File: config.mk
export PLATFORM = asap7
export DESIGN_NAME = display_controller_scanout_seq
export DESIGN_NICKNAME = d
export VERILOG_FILES = /design/src/rtl/display_controller_pkg.sv /design/src/rtl/display_controller_credit_counter.sv /design/src/rtl/display_controller_scanout_seq.sv
export SDC_FILE = /design/constraint.sdc
export NUM_CORES = 1
export LEC_CHECK = 0
export BUFFER_PORTS_ARGS = -buffer_cell BUFx2_ASAP7_75t_R
export CAP_MARGIN = 5
export CORE_ASPECT_RATIO = 0.6
export CORE_MARGIN = 1
export CORE_UTILIZATION = 55
export CORNER = BC
export DETAILED_ROUTE_END_ITERATION = 7
export PLACE_DENSITY_LB_ADDON = 0.3
export SETUP_SLACK_MARGIN = 15.0
export SLEW_MARGIN = 5
export SYNTH_ARGS = -nofsm -noshare
export SYNTH_HDL_FRONTEND = slang
export SYNTH_SLANG_ARGS = --single-unit
File: constraint.sdc
# times in ps, capacitances in fF
create_clock -name clk_i -period 420 [get_ports clk_i]
set_clock_uncertainty 20 [all_clocks]
set_input_delay 63 -clock clk_i [delete_from_list [all_inputs] [get_ports clk_i]]
set_output_delay 63 -clock clk_i [all_outputs]
set_load 0.5 [all_outputs]
File: src/rtl/display_controller_pkg.sv
// Shared types and helpers for the display controller scanout path.
package display_controller_pkg;

    // Width of the data mover address/length bus.
    localparam int unsigned DcAddrWidth = 64;

    typedef enum logic [1:0] {
        StIdle,
        StIssue,
        StWaitCredit
    } scanout_state_e;

    typedef struct packed {
        logic [DcAddrWidth-1:0] src;
        logic [DcAddrWidth-1:0] dst;
        logic [DcAddrWidth-1:0] len;
    } scanout_cmd_t;

    // Clear the low block_size bits so the value is a whole number of blocks.
    function automatic logic [DcAddrWidth-1:0] block_align(
        input logic [DcAddrWidth-1:0] addr,
        input int unsigned            block_size
    );
        logic [DcAddrWidth-1:0] mask;
        mask = ~((DcAddrWidth'(1) << block_size) - DcAddrWidth'(1));
        return addr & mask;
    endfunction

endpackage

File: src/rtl/display_controller_credit_counter.sv
// Saturating up/down credit counter for line-buffer slots.
// Starts full (NumSlots); inc and dec in the same cycle cancel out.
module display_controller_credit_counter #(
    parameter int unsigned NumSlots = 2
) (
    input  logic                           clk_i,
    input  logic                           rst_ni,
    input  logic                           inc,
    input  logic                           dec,
    output logic [$clog2(NumSlots+1)-1:0]  credit,
    output logic [$clog2(NumSlots+1)-1:0]  credit_next
);

    localparam int unsigned CntWidth = $clog2(NumSlots + 1);
    localparam logic [CntWidth-1:0] Full = CntWidth'(NumSlots);

    logic [CntWidth-1:0] credit_q, credit_d;

    // Next credit: saturate at Full, never go below zero.
    always_comb begin
        credit_d = credit_q;
        if (inc && !dec && (credit_q != Full)) begin
            credit_d = credit_q + CntWidth'(1);
        end else if (dec && !inc && (credit_q != '0)) begin
            credit_d = credit_q - CntWidth'(1);
        end
    end

    // Credit register, full out of reset.
    always_ff @(posedge clk_i or negedge rst_ni) begin
        if (!rst_ni) begin
            credit_q <= Full;
        end else begin
            credit_q <= credit_d;
        end
    end

    assign credit      = credit_q;
    assign credit_next = credit_d;

endmodule

File: src/rtl/display_controller_scanout_seq.sv
// Frame scanout sequencer: one block-aligned copy command per framebuffer line,
// flow-controlled by line-buffer slot credits.
// Optional build macro DISPLAY_CONTROLLER_SCANOUT_SHADOW_EN latches the frame
// configuration at frame start; without it stride, line bytes, line count and
// dst base are used live.
module display_controller_scanout_seq
    import display_controller_pkg::*;
#(
    parameter int unsigned AddrWidth = DcAddrWidth,
    parameter int unsigned BlockSize = 6,
    parameter int unsigned LineWidth = 12,
    parameter int unsigned NumSlots  = 2,
    parameter int unsigned SlotBytes = 4096
) (
    input  logic                 clk_i,
    input  logic                 rst_ni,
    input  logic                 cfg_enable_i,
    input  logic [AddrWidth-1:0] cfg_base_i,
    input  logic [AddrWidth-1:0] cfg_stride_i,
    input  logic [AddrWidth-1:0] cfg_line_bytes_i,
    input  logic [LineWidth-1:0] cfg_lines_i,
    input  logic [AddrWidth-1:0] dst_base_i,
    input  logic                 frame_start_i,
    input  logic                 line_done_i,
    output logic                 valid_o,
    input  logic                 ready_i,
    output logic [AddrWidth-1:0] src_o,
    output logic [AddrWidth-1:0] dst_o,
    output logic [AddrWidth-1:0] len_o,
    output logic                 busy_o,
    output logic                 frame_done_o,
    output logic                 underrun_o
);

    localparam int unsigned CreditWidth  = $clog2(NumSlots + 1);
    localparam int unsigned SlotWidth    = (NumSlots > 1) ? $clog2(NumSlots) : 1;
    localparam int unsigned LineCntWidth = LineWidth + 1;

    scanout_state_e         state_q, state_d;
    scanout_cmd_t           cmd_q, cmd_d;
    logic                   valid_q, valid_d;
    logic [AddrWidth-1:0]   src_q, src_d;
    logic [SlotWidth-1:0]   slot_q, slot_d;
    logic [LineWidth-1:0]   line_q, line_d;
    logic                   busy_q;
    logic                   done_q, done_d;
    logic                   underrun_q, underrun_d;

    logic                   handshake;
    logic                   frame_accept;
    logic                   last_line;
    logic [CreditWidth-1:0] credit;
    logic [CreditWidth-1:0] credit_next;

    logic [AddrWidth-1:0]   act_stride;
    logic [AddrWidth-1:0]   act_line_bytes;
    logic [AddrWidth-1:0]   act_dst_base;
    logic [LineWidth-1:0]   act_lines;

    // Lines too short to hold one block count as an empty frame.
    function automatic logic [LineWidth-1:0] eff_lines(
        input logic [LineWidth-1:0] lines,
        input logic [AddrWidth-1:0] line_bytes
    );
        return ((line_bytes >> BlockSize) == '0) ? '0 : lines;
    endfunction

    function automatic scanout_cmd_t make_cmd(
        input logic [AddrWidth-1:0] src,
        input logic [SlotWidth-1:0] slot,
        input logic [AddrWidth-1:0] dst_base,
        input logic [AddrWidth-1:0] line_bytes
    );
        scanout_cmd_t cmd;
        logic [AddrWidth-1:0] dst;
        dst      = dst_base + AddrWidth'(slot) * AddrWidth'(SlotBytes);
        cmd.src  = block_align(DcAddrWidth'(src), BlockSize);
        cmd.dst  = block_align(DcAddrWidth'(dst), BlockSize);
        cmd.len  = block_align(DcAddrWidth'(line_bytes), BlockSize);
        return cmd;
    endfunction

    // valid_q is high exactly while in StIssue.
    assign handshake    = valid_q && ready_i;
    assign frame_accept = (state_q == StIdle) && frame_start_i && cfg_enable_i;
    assign last_line    = (LineCntWidth'(line_q) + LineCntWidth'(1))
                          >= LineCntWidth'(eff_lines(act_lines, act_line_bytes));

    display_controller_credit_counter #(
        .NumSlots (NumSlots)
    ) u_credit (
        .clk_i       (clk_i),
        .rst_ni      (rst_ni),
        .inc         (line_done_i),
        .dec         (handshake),
        .credit      (credit),
        .credit_next (credit_next)
    );

`ifdef DISPLAY_CONTROLLER_SCANOUT_SHADOW_EN
    logic [AddrWidth-1:0] stride_q, line_bytes_q, dst_base_q;
    logic [LineWidth-1:0] lines_q;

    // Freeze the frame configuration when a frame is accepted.
    always_ff @(posedge clk_i or negedge rst_ni) begin
        if (!rst_ni) begin
            stride_q     <= '0;
            line_bytes_q <= '0;
            dst_base_q   <= '0;
            lines_q      <= '0;
        end else if (frame_accept) begin
            stride_q     <= cfg_stride_i;
            line_bytes_q <= cfg_line_bytes_i;
            dst_base_q   <= dst_base_i;
            lines_q      <= cfg_lines_i;
        end
    end

    assign act_stride     = stride_q;
    assign act_line_bytes = line_bytes_q;
    assign act_dst_base   = dst_base_q;
    assign act_lines      = lines_q;
`else
    assign act_stride     = cfg_stride_i;
    assign act_line_bytes = cfg_line_bytes_i;
    assign act_dst_base   = dst_base_i;
    assign act_lines      = cfg_lines_i;
`endif

    // Sequencer next state; the next command is formed one cycle ahead so
    // the payload leaves straight from registers.
    always_comb begin
        state_d    = state_q;
        valid_d    = valid_q;
        cmd_d      = cmd_q;
        src_d      = src_q;
        slot_d     = slot_q;
        line_d     = line_q;
        done_d     = 1'b0;
        underrun_d = frame_start_i && (state_q != StIdle);

        unique case (state_q)
            StIdle: begin
                if (frame_accept) begin
                    src_d  = cfg_base_i;
                    line_d = '0;
                    if (eff_lines(cfg_lines_i, cfg_line_bytes_i) == '0) begin
                        done_d = 1'b1;
                    end else begin
                        cmd_d = make_cmd(cfg_base_i, slot_q, dst_base_i, cfg_line_bytes_i);
                        if (credit_next != '0) begin
                            state_d = StIssue;
                            valid_d = 1'b1;
                        end else begin
                            state_d = StWaitCredit;
                        end
                    end
                end
            end
            StIssue: begin
                if (handshake) begin
                    src_d  = src_q + act_stride;
                    slot_d = (slot_q == SlotWidth'(NumSlots - 1)) ? '0 : slot_q + SlotWidth'(1);
                    line_d = line_q + LineWidth'(1);
                    if (last_line) begin
                        state_d = StIdle;
                        valid_d = 1'b0;
                        done_d  = 1'b1;
                    end else if (credit_next != '0) begin
                        cmd_d = make_cmd(src_d, slot_d, act_dst_base, act_line_bytes);
                    end else begin
                        state_d = StWaitCredit;
                        valid_d = 1'b0;
                    end
                end
            end
            StWaitCredit: begin
                if (credit_next != '0) begin
                    state_d = StIssue;
                    valid_d = 1'b1;
                    cmd_d   = make_cmd(src_q, slot_q, act_dst_base, act_line_bytes);
                end
            end
            default: begin
                state_d = StIdle;
                valid_d = 1'b0;
            end
        endcase
    end

    // Sequencer and output registers.
    always_ff @(posedge clk_i or negedge rst_ni) begin
        if (!rst_ni) begin
            state_q    <= StIdle;
            valid_q    <= 1'b0;
            cmd_q      <= '0;
            src_q      <= '0;
            slot_q     <= '0;
            line_q     <= '0;
            busy_q     <= 1'b0;
            done_q     <= 1'b0;
            underrun_q <= 1'b0;
        end else begin
            state_q    <= state_d;
            valid_q    <= valid_d;
            cmd_q      <= cmd_d;
            src_q      <= src_d;
            slot_q     <= slot_d;
            line_q     <= line_d;
            busy_q     <= (state_d != StIdle);
            done_q     <= done_d;
            underrun_q <= underrun_d;
        end
    end

    assign valid_o      = valid_q;
    assign src_o        = AddrWidth'(cmd_q.src);
    assign dst_o        = AddrWidth'(cmd_q.dst);
    assign len_o        = AddrWidth'(cmd_q.len);
    assign busy_o       = busy_q;
    assign frame_done_o = done_q;
    assign underrun_o   = underrun_q;

endmodule
## Word level (Yosys, flattened, before mapping)

Cells that the tools add are included.

- Flip-flop bits (word level): 277
- Input port bits: 274
- Output and inout bits: 196

- Add/sub/neg operators: 8
- $lt $le $gt $ge: 1
- Equality and inequality tests: 10
- Mux-type cells: 37
- Reduce and logical (&&, ||, !) cells: 23

Operator list:

| operator | count |
|---|---|
| $mux 192 | 6 |
| $pmux 192 s3 | 1 |
| $add 64x13->64 | 2 |
| $mux 64 | 2 |
| $pmux 64 s2 | 1 |
| $add 64x64->64 | 1 |
| $logic_not 64->1 | 1 |
| $mux 12 | 3 |
| $pmux 12 s2 | 1 |
| $mux 2 | 9 |
| $add 12x1->13 const B | 1 |
| $ge 13x12->1 | 1 |
| $add 12x1->12 const B | 1 |
| $logic_not 12->1 | 1 |
| $ne 2x2->1 const B | 6 |
| $mux 1 | 11 |
| $reduce_bool 2->1 | 5 |
| $logic_and 1x1->1 | 8 |
| $reduce_and 7->1 | 1 |
| $pmux 2 s3 | 1 |
| $reduce_and 4->1 | 1 |
| $ne 3x3->1 const B | 1 |
| $pmux 1 s3 | 1 |
| $reduce_and 3->1 | 1 |
| other kinds (11) | 12 |

## Logic depth before layout (Yosys ltp)

Gate-level depths: netlist of run 1.

- Depth in word-level cells: 11
- Mapped depth: 16
- Mapped depth without buffers: 14

## By module

Synthesis of run 1 repeated with hierarchy kept, for this count alone.

- Cell total of the unflattened synthesis: 2,415
- Area, all modules: 309.475 sq um

By module, submodules not included:

| module | times used | cells an instance | area each (sq um) | seq. area each (sq um) |
|---|---|---|---|---|
| display_controller_scanout_seq | 1 | 2,399 | 307.536 | 97.424 |
| display_controller_credit_counter | 1 | 16 | 1.939 | 0.758 |

## Least setup slack after synthesis of run 1

Ideal clock, no wire load.

- Path kind: input -> register
- Start point: input port cfg_line_bytes_i[20]
- End point: register cmd_q (netlist bit dst_o[22])
- Library setup time: 14.6 ps
- Arrival: 346.0 ps
- Data required time: 385.4 ps
- Slack: 39.3 ps
- Stages on the path: 13
- Path through: OR4x1 > OR5x1 > OR3x1 > OA211x2 > OR4x1 > AO221x1 > OAI21x1 > NAND2x2 > AND2x2 > BUFx6f > BUFx4f > NAND2x1 > OA21x2

- Cells in the longest elaborated chain, start to end: 5
- Elaborated cells on any way between the ends: 7

RTL lines:

| item | RTL line | text |
|---|---|---|
| start: declaration | display_controller_scanout_seq.sv:20 | `input logic [AddrWidth-1:0] cfg_line_bytes_i,` |
| $logic_not 64->1 * | display_controller_scanout_seq.sv:65 | `return ((line_bytes >> BlockSize) == '0) ? '0 : lines;` |
| $mux 12 * | display_controller_scanout_seq.sv:65 |  |
| $ge 13x12->1 or $logic_not 12->1 (tied branches) | display_controller_scanout_seq.sv:87, display_controller_scanout_seq.sv:147 |  |
| $ne 2x2->1 (no line) | - |  |
| $reduce_and 7->1 (no line) * | - |  |
| end signal: assignment | display_controller_scanout_seq.sv:206 | `cmd_q <= cmd_d;` |
| end: declaration | display_controller_scanout_seq.sv:40 | `scanout_cmd_t cmd_q, cmd_d;` |

Mark *: on every way between the ends. The rest lies on a longest branch, timed or not.
A chain may end at the register's enable or synchronous reset.

## Worst setup path in the final report of run 1

- Start point: register line_q[7]
- End point: register cmd_q (netlist bit dst_o[11])

- Cells in the longest elaborated chain, start to end: 4

RTL lines:

| item | RTL line | text |
|---|---|---|
| start: declaration | display_controller_scanout_seq.sv:44 | `logic [LineWidth-1:0] line_q, line_d;` |
| start signal: assignment | display_controller_scanout_seq.sv:209 | `line_q <= line_d;` |
| $add 12x1->13 | display_controller_scanout_seq.sv:86 | `assign last_line = (LineCntWidth'(line_q) + LineCntWidth'(1))` |
| $ge 13x12->1 | display_controller_scanout_seq.sv:87 | `>= LineCntWidth'(eff_lines(act_lines, act_line_bytes));` |
| $ne 2x2->1 (no line) | - |  |
| $reduce_and 7->1 (no line) | - |  |

Every way passes these cells.

==> results of run 1 <==
## worst min-delay path, stage by stage
cell and delay, ps:
BUFx2 13, INVx1 6, AO21x1 13, AOI22x1 7
## cell usage after synthesis, types with 19 or more instances
cell type / n
AND2x2: 225
AND3x1: 205
AND4x1: 40
AO21x1: 372
AO221x1: 55
AO22x1: 19
AOI21x1: 56
AOI22x1: 25
BUFx2: 123
BUFx3: 22
DFFASRHQNx1: 259
INVx1: 296
MAJx2: 29
NAND2x1: 69
NOR2x1: 39
OA211x2: 76
OA21x2: 133
OAI21x1: 36
OR2x2: 49
OR3x1: 63
OR4x1: 35
XNOR2x2: 103
XOR2x2: 60
## stage by stage
stage	util, %	cell area (um^2)
finish	65.5	370
floorplan	-	325
global route	65.5	370
CTS	65.3	369
detailed placement	63.2	357
global placement	63.2	357
## where the power goes
group          leakage (nW)  total, mW  internal, mW  switching, mW
registers              30.5       1.95          1.66          0.293
clock network          5.22      0.688         0.333          0.355
logic                   175       6.21          3.18           3.02
## final timing paths
check / slack (ps) / to / from / cells after the start
min reg2reg: 18 / src_o[48]$_DFFE_PN0P_ / src_o[48]$_DFFE_PN0P_ / 1
min: 3 / src_q[14]$_DFFE_PN0P_ / cfg_base_i[14] / 4
max in group asynchronous: 228 / len_o[23]$_DFFE_PN0P_ / rst_ni / 4
max reg2reg: 14 / dst_o[11]$_DFFE_PN0P_ / line_q[7]$_DFFE_PN0P_ / 12
max: 14 / dst_o[11]$_DFFE_PN0P_ / line_q[7]$_DFFE_PN0P_ / 12
min in group asynchronous: 6 / src_o[54]$_DFFE_PN0P_ / rst_ni / 3
## cell type report
type	count	area (um^2)	area share, %
Clock buffer	18	4.86	1.31
Clock inverter	7	0.583	0.158
Inverter	297	13.0	3.52
Multi-Input combinational cell	1786	190	51.4
Sequential cell	259	98.2	26.5
Tap cell	171	4.99	1.35
Tie cell	277	12.1	3.27
Timing Repair Buffer	596	46.3	12.5
## what timing repair did
| item | 4_1_cts | 5_1_grt |
|---|---|---|
| resized for setup | 2 | 0 |
| hold buffers | 90 | 5 |
| endpoints found under the setup margin | 49 | 116 |
| endpoints found under the hold margin | 100 | 13 |
| pin swaps | 0 | 4 |
| setup buffers | 0 | 8 |
## sequential cells by signal, summed over array words and instances (netlist names)
name and cells:
src_q 64, frame_done_o 1, slot_q 1, underrun_o 1
line_q 12, busy_o 1, state_q 2, len_o 58
dst_o 58, src_o 58, valid_o 1, u_credit.credit 2
## metal layers
metal	GRT usage, %	vias to the layer above	routed length [um]
M1	-	9887	-
M7	0	-	1
M3	30.1	2651	4110
M2	35.7	15100	2940
M5	5.51	2	627
M6	0	2	0
M4	5.24	509	1430
## kinds of logic (layout without fill, tap and decap cells)
kind of cell               Yosys count  in the layout  share of synthesized area (%)
other                                2            277                         0.0279
DFF                                259            259                           31.3
adders and majority gates           30             30                           1.28
and+or+nand+nor                    756            756                           22.0
xor gates and xnor gates           165            165                           8.46
AOI/OAI and AO/OA                  835            835                           28.9
buffers and inverters              451            918                           7.99
==> results.yml, run 1 <==
logic_synthesis:
  syn_avg_cell_area_um2: 0.125
  synth_area_um2: 313
  synthDominantCellAreaShare_pct: 31.3
  ys_async_sr_fraction_pct: 100
  netlist_top_cells_area: "DFFASRHQNx1 31%, AO21x1 10%, AND2x2 6.3%"
  synth.distinct_cells: 51
  ys_seq_elements: 259
  seq_area_frac_synth_pct: 31.3
  synth_area_leader_cell: "DFFASRHQNx1"
  synth_flop_cell: "DFFASRHQNx1"
  synthCells: 2498
  yosys_warnings: 1
worst_hold_path:
  hold_path.class: "primary input to flip-flop"
clock_tree:
  cts_tree: "done"
  clk_pin_slew_worst_paths_ps: 19
  ctsHtreeMaxLevel: 1
  clock_latency_ps: 68
  cts-buffers-inserted: 15
  clock-sinks: 259
  clock_path_buffers: 3
  cts_root_buf: "BUFx8"
global_routing:
  grt_remaining_overflow: 0
  grt_max_degree: 104
  grt_pass1_wl_um: 13400
  track_usage_pct: 15.6
  first_global_vias: 25200
timing:
  fin_worst_hold_slack_ps: 2.66
  rsz0062_at_grt: "no"
  fmax_ghz: 2.46
  setup_viol: 0
  maxSlewHeadroom_pct: 11.1
  min_period_ps: 406
  layout_setup_ws_ps: 14.2
  worst_slew_pin_slew_ps: 284
  min_period_over_period_pct: 96.6
  maxSlewViolCount: 0
  final_hold_viol_count: 0
  timing.setup.tns_ps: 0
drt:
  vias: 28100
  detail_route.wl_per_cell_um: 2.67
  dr.pass1.iters: 4
  viasPerCell: 8.25
  ant_nets: 0
  drt_wl_total_um: 9110
  drc: 0
  drt_iter0_drc: 650
finish:
  synthToLayoutAreaGrowth_pct: 18.1
  fillers: 3090
  drive_gt1_share_pct: 41.4
  nets: 3507
  layout_common_cells: "534 x BUFx2, 372 x AO21x1, 295 x INVx1, 259 x DFFASRHQNx1, 259 x TIEHIx1"
  fin_cells: 3411
  antennaDiodeCount: 0
  final_common_cell: "BUFx2"
setup_path:
  crit_path_end_kind: "flip-flop"
  critPathKind: "flip-flop to flip-flop"
  worst_path_max_delay_cell: "DFFASRHQNx1"
  path_cells: "OR4x2, BUFx3, OA31x2, OR2x2, MAJx2, OR3x1, OA211x2, OAI21x1, NAND2x2, NAND2x2, BUFx24, AO21x1"
  critPathMaxFanout: 55
  crit_top_cell: "NAND2x2"
  worst-endpoint-arrival_ps: 439
  cpPeakStageDelay_ps: 51
  critPathBufInv: 2
  startpoint_type: "flip-flop"
  cp_top_family: "simple AND/OR/NAND/NOR gates"
  cp_data_required_time_ps: 453
floorplanning:
  ios: 470
  initial_utilization_pct: 55.4
  die_y_um: 20.5
  core-area_um2: 565
  die_x_um: 32.8
  rows: 68
  dieArea_um2: 672
pwr:
  leakage_nw: 210
  p_per_area_mw_per_mm2: 23900
  ir_drop_mv: 9.26
  power.total_mw: 8.85
placement:
  hpwl_um: 6840
  gp_congestion: 0.626
  port_buffers: 439
  placed_cells: 3283
  post-place-ws_ps: 0.139
run_status:
  status: "completed"
run:
  max-cap-violations: 0
Note: power is estimated with default switching activity, not from simulation.
==> run 2: changes to the inputs <==
Settings changed: REMOVE_ABC_BUFFERS from default to 1.
==> run 2 against run 1 <==
Net effect:
- utilization fell by 0.085 points
- global-route usage fell by 0.24 points
- via count barely moved
- combinational power fell by 0.8%
- cell count barely moved
- register-to-register slack improved by 7 ps
- critical endpoint is now dst_o[18]$_DFFE_PN0P_
- largest cell class unchanged
==> results.yml, run 2 (synthesis results as in run 1) <==
run_status:
  status: "completed"
finish:
  top_register: "src_q"
  largest_reg_flops: 64
  finalInstanceArea_um2: 370
  nets: 3507
  fin_cells: 3410
  synthToLayoutAreaGrowth_pct: 18.0
  final_common_cell: "BUFx2"
  drive_gt1_share_pct: 41.3
  final_core_util_pct: 65.4
  layout_common_cells: "543 x BUFx2, 372 x AO21x1, 295 x INVx1, 259 x DFFASRHQNx1, 259 x TIEHIx1"
  antennaDiodeCount: 0
clock_tree:
  clock_latency_ps: 69
  cts_root_buf: "BUFx8"
  ctsHtreeMaxLevel: 1
  clock-sinks: 259
  clock_path_buffers: 3
  clk_pin_slew_worst_paths_ps: 15
  cts_tree: "done"
  cts-buffers-inserted: 15
drt:
  vias: 28100
  ant_nets: 0
  drc: 0
  viasPerCell: 8.25
  detail_route.wl_per_cell_um: 2.61
  dr.pass1.iters: 4
  drt_iter0_drc: 822
  drt_wl_total_um: 8910
timing:
  maxSlewViolCount: 0
  final_hold_viol_count: 0
  maxSlewHeadroom_pct: 43.4
  layout_setup_ws_ps: 21.2
  min_period_ps: 399
  worst_slew_pin_slew_ps: 181
  min_period_over_period_pct: 95.0
  setup_viol: 0
  fmax_ghz: 2.51
  rsz0062_at_grt: "no"
setup_path:
  critPathBufInv: 3
  worst_path_max_delay_cell: "DFFASRHQNx1"
  cp_top_family: "simple AND/OR/NAND/NOR gates"
  r2r_cells: 14
  critPathMaxFanout: 20
  critPathKind: "flip-flop to flip-flop"
  path_cells: "OR4x2, BUFx3, NOR3x2, OR2x2, AO211x2, OA31x2, OA211x2, OAI21x1, NAND2x2, NAND2x2, BUFx6f, BUFx3, OR3x1, OAI21x1"
  startpoint_type: "flip-flop"
  r2r_start: "line_q[3]$_DFFE_PN0P_"
  rr_endpoint: "dst_o[18]$_DFFE_PN0P_"
  cpPeakStageDelay_ps: 47
  r2r_slack_ps: 21
  worst-endpoint-arrival_ps: 428
  cp_data_required_time_ps: 450
  crit_path_end_kind: "flip-flop"
floorplanning:
  initial_utilization_pct: 55.4
  dieArea_um2: 672
  die_x_um: 32.8
  rows: 68
  core-area_um2: 565
  die_y_um: 20.5
  ios: 470
global_routing:
  grt_pass1_wl_um: 13300
  grt_max_degree: 104
  grt_remaining_overflow: 0
  track_usage_pct: 15.3
  first_global_vias: 24700
run:
  max-cap-violations: 0
placement:
  post-place-ws_ps: -2.39
  placed_cells: 3280
  port_buffers: 439
  placed_area_um2: 356
  gp_congestion: 0.633
  hpwl_um: 6640
worst_hold_path:
  hold_path.class: "primary input to asynchronous set/reset pin"
pwr:
  ir_drop_mv: 8.94
  power.total_mw: 8.81
  leakage_nw: 209
  p_per_area_mw_per_mm2: 23800
==> run 2: how the worst max path moves through the flow <==
stage / start / to / slack, ps / depth (start not counted)
after floorplan: state_q[1]$_DFF_PN0_ / src_o[50]$_DFFE_PN0P_ / -588 / 5
after global placement: cfg_line_bytes_i[8] / src_o[49]$_DFFE_PN0P_ / -3 / 13
after detailed placement: cfg_line_bytes_i[8] / src_o[49]$_DFFE_PN0P_ / -2 / 13
after CTS: line_q[3]$_DFFE_PN0P_ / src_o[33]$_DFFE_PN0P_ / 18 / 13
after global routing: line_q[3]$_DFFE_PN0P_ / dst_o[18]$_DFFE_PN0P_ / 15 / 14
final: line_q[3]$_DFFE_PN0P_ / dst_o[18]$_DFFE_PN0P_ / 21 / 14
==> run 2: cell type report <==
cell class	instances	area (um^2)
inverter	297	13.0
tap	171	4.99
sequential	259	98.2
multi-input combinational	1786	190
fill	3012	195
timing repair buffer	596	45.6
clock inverter	4	0.379
tie	277	12.1
clock buffer	20	5.22
==> run 2: what timing repair did <==
action / in CTS / in global routing
pin swaps: 0 / 2
hold buffers: 100 / 3
resized for setup: 3 / 0
setup buffers: 0 / 3
endpoints found under the hold margin: 120 / 3
setup endpoints to repair: 13 / 137
==> run 2: metrics by stage <==
stage / hold WS [ps] / setup TNS [ps]
finish: 0.353 / 0
global route: 0.324 / 0
CTS: 0.137 / 0
detailed placement: 18.3 / -3.33
global placement: 17.9 / -4.42
floorplan: 16.9 / -127552
==> run 2: routing by layer <==
layer	track usage, %	wire [um]	vias to the layer above
M7	0	0	-
M6	0	1	0
M5	5.67	660	4
M4	4.61	1400	494
M3	28.6	3890	2763
M2	36.8	2970	15000
M1	-	-	9886
==> run 2: worst register-to-register path, stage by stage (launching register included) <==
cell and delay, ps:
DFFASRHQNx1 47, OR4x2 43, BUFx3 27, NOR3x2 15
OR2x2 27, AO211x2 25, OA31x2 21, OA211x2 21
OAI21x1 14, NAND2x2 18, NAND2x2 19, BUFx6f 20
BUFx3 37, OR3x1 22, OAI21x1 6
==> run 2: where the power goes <==
group / switching (mW) / internal, mW
Sequential: 0.286 / 1.66
Combinational: 3.03 / 3.13
Clock: 0.345 / 0.355
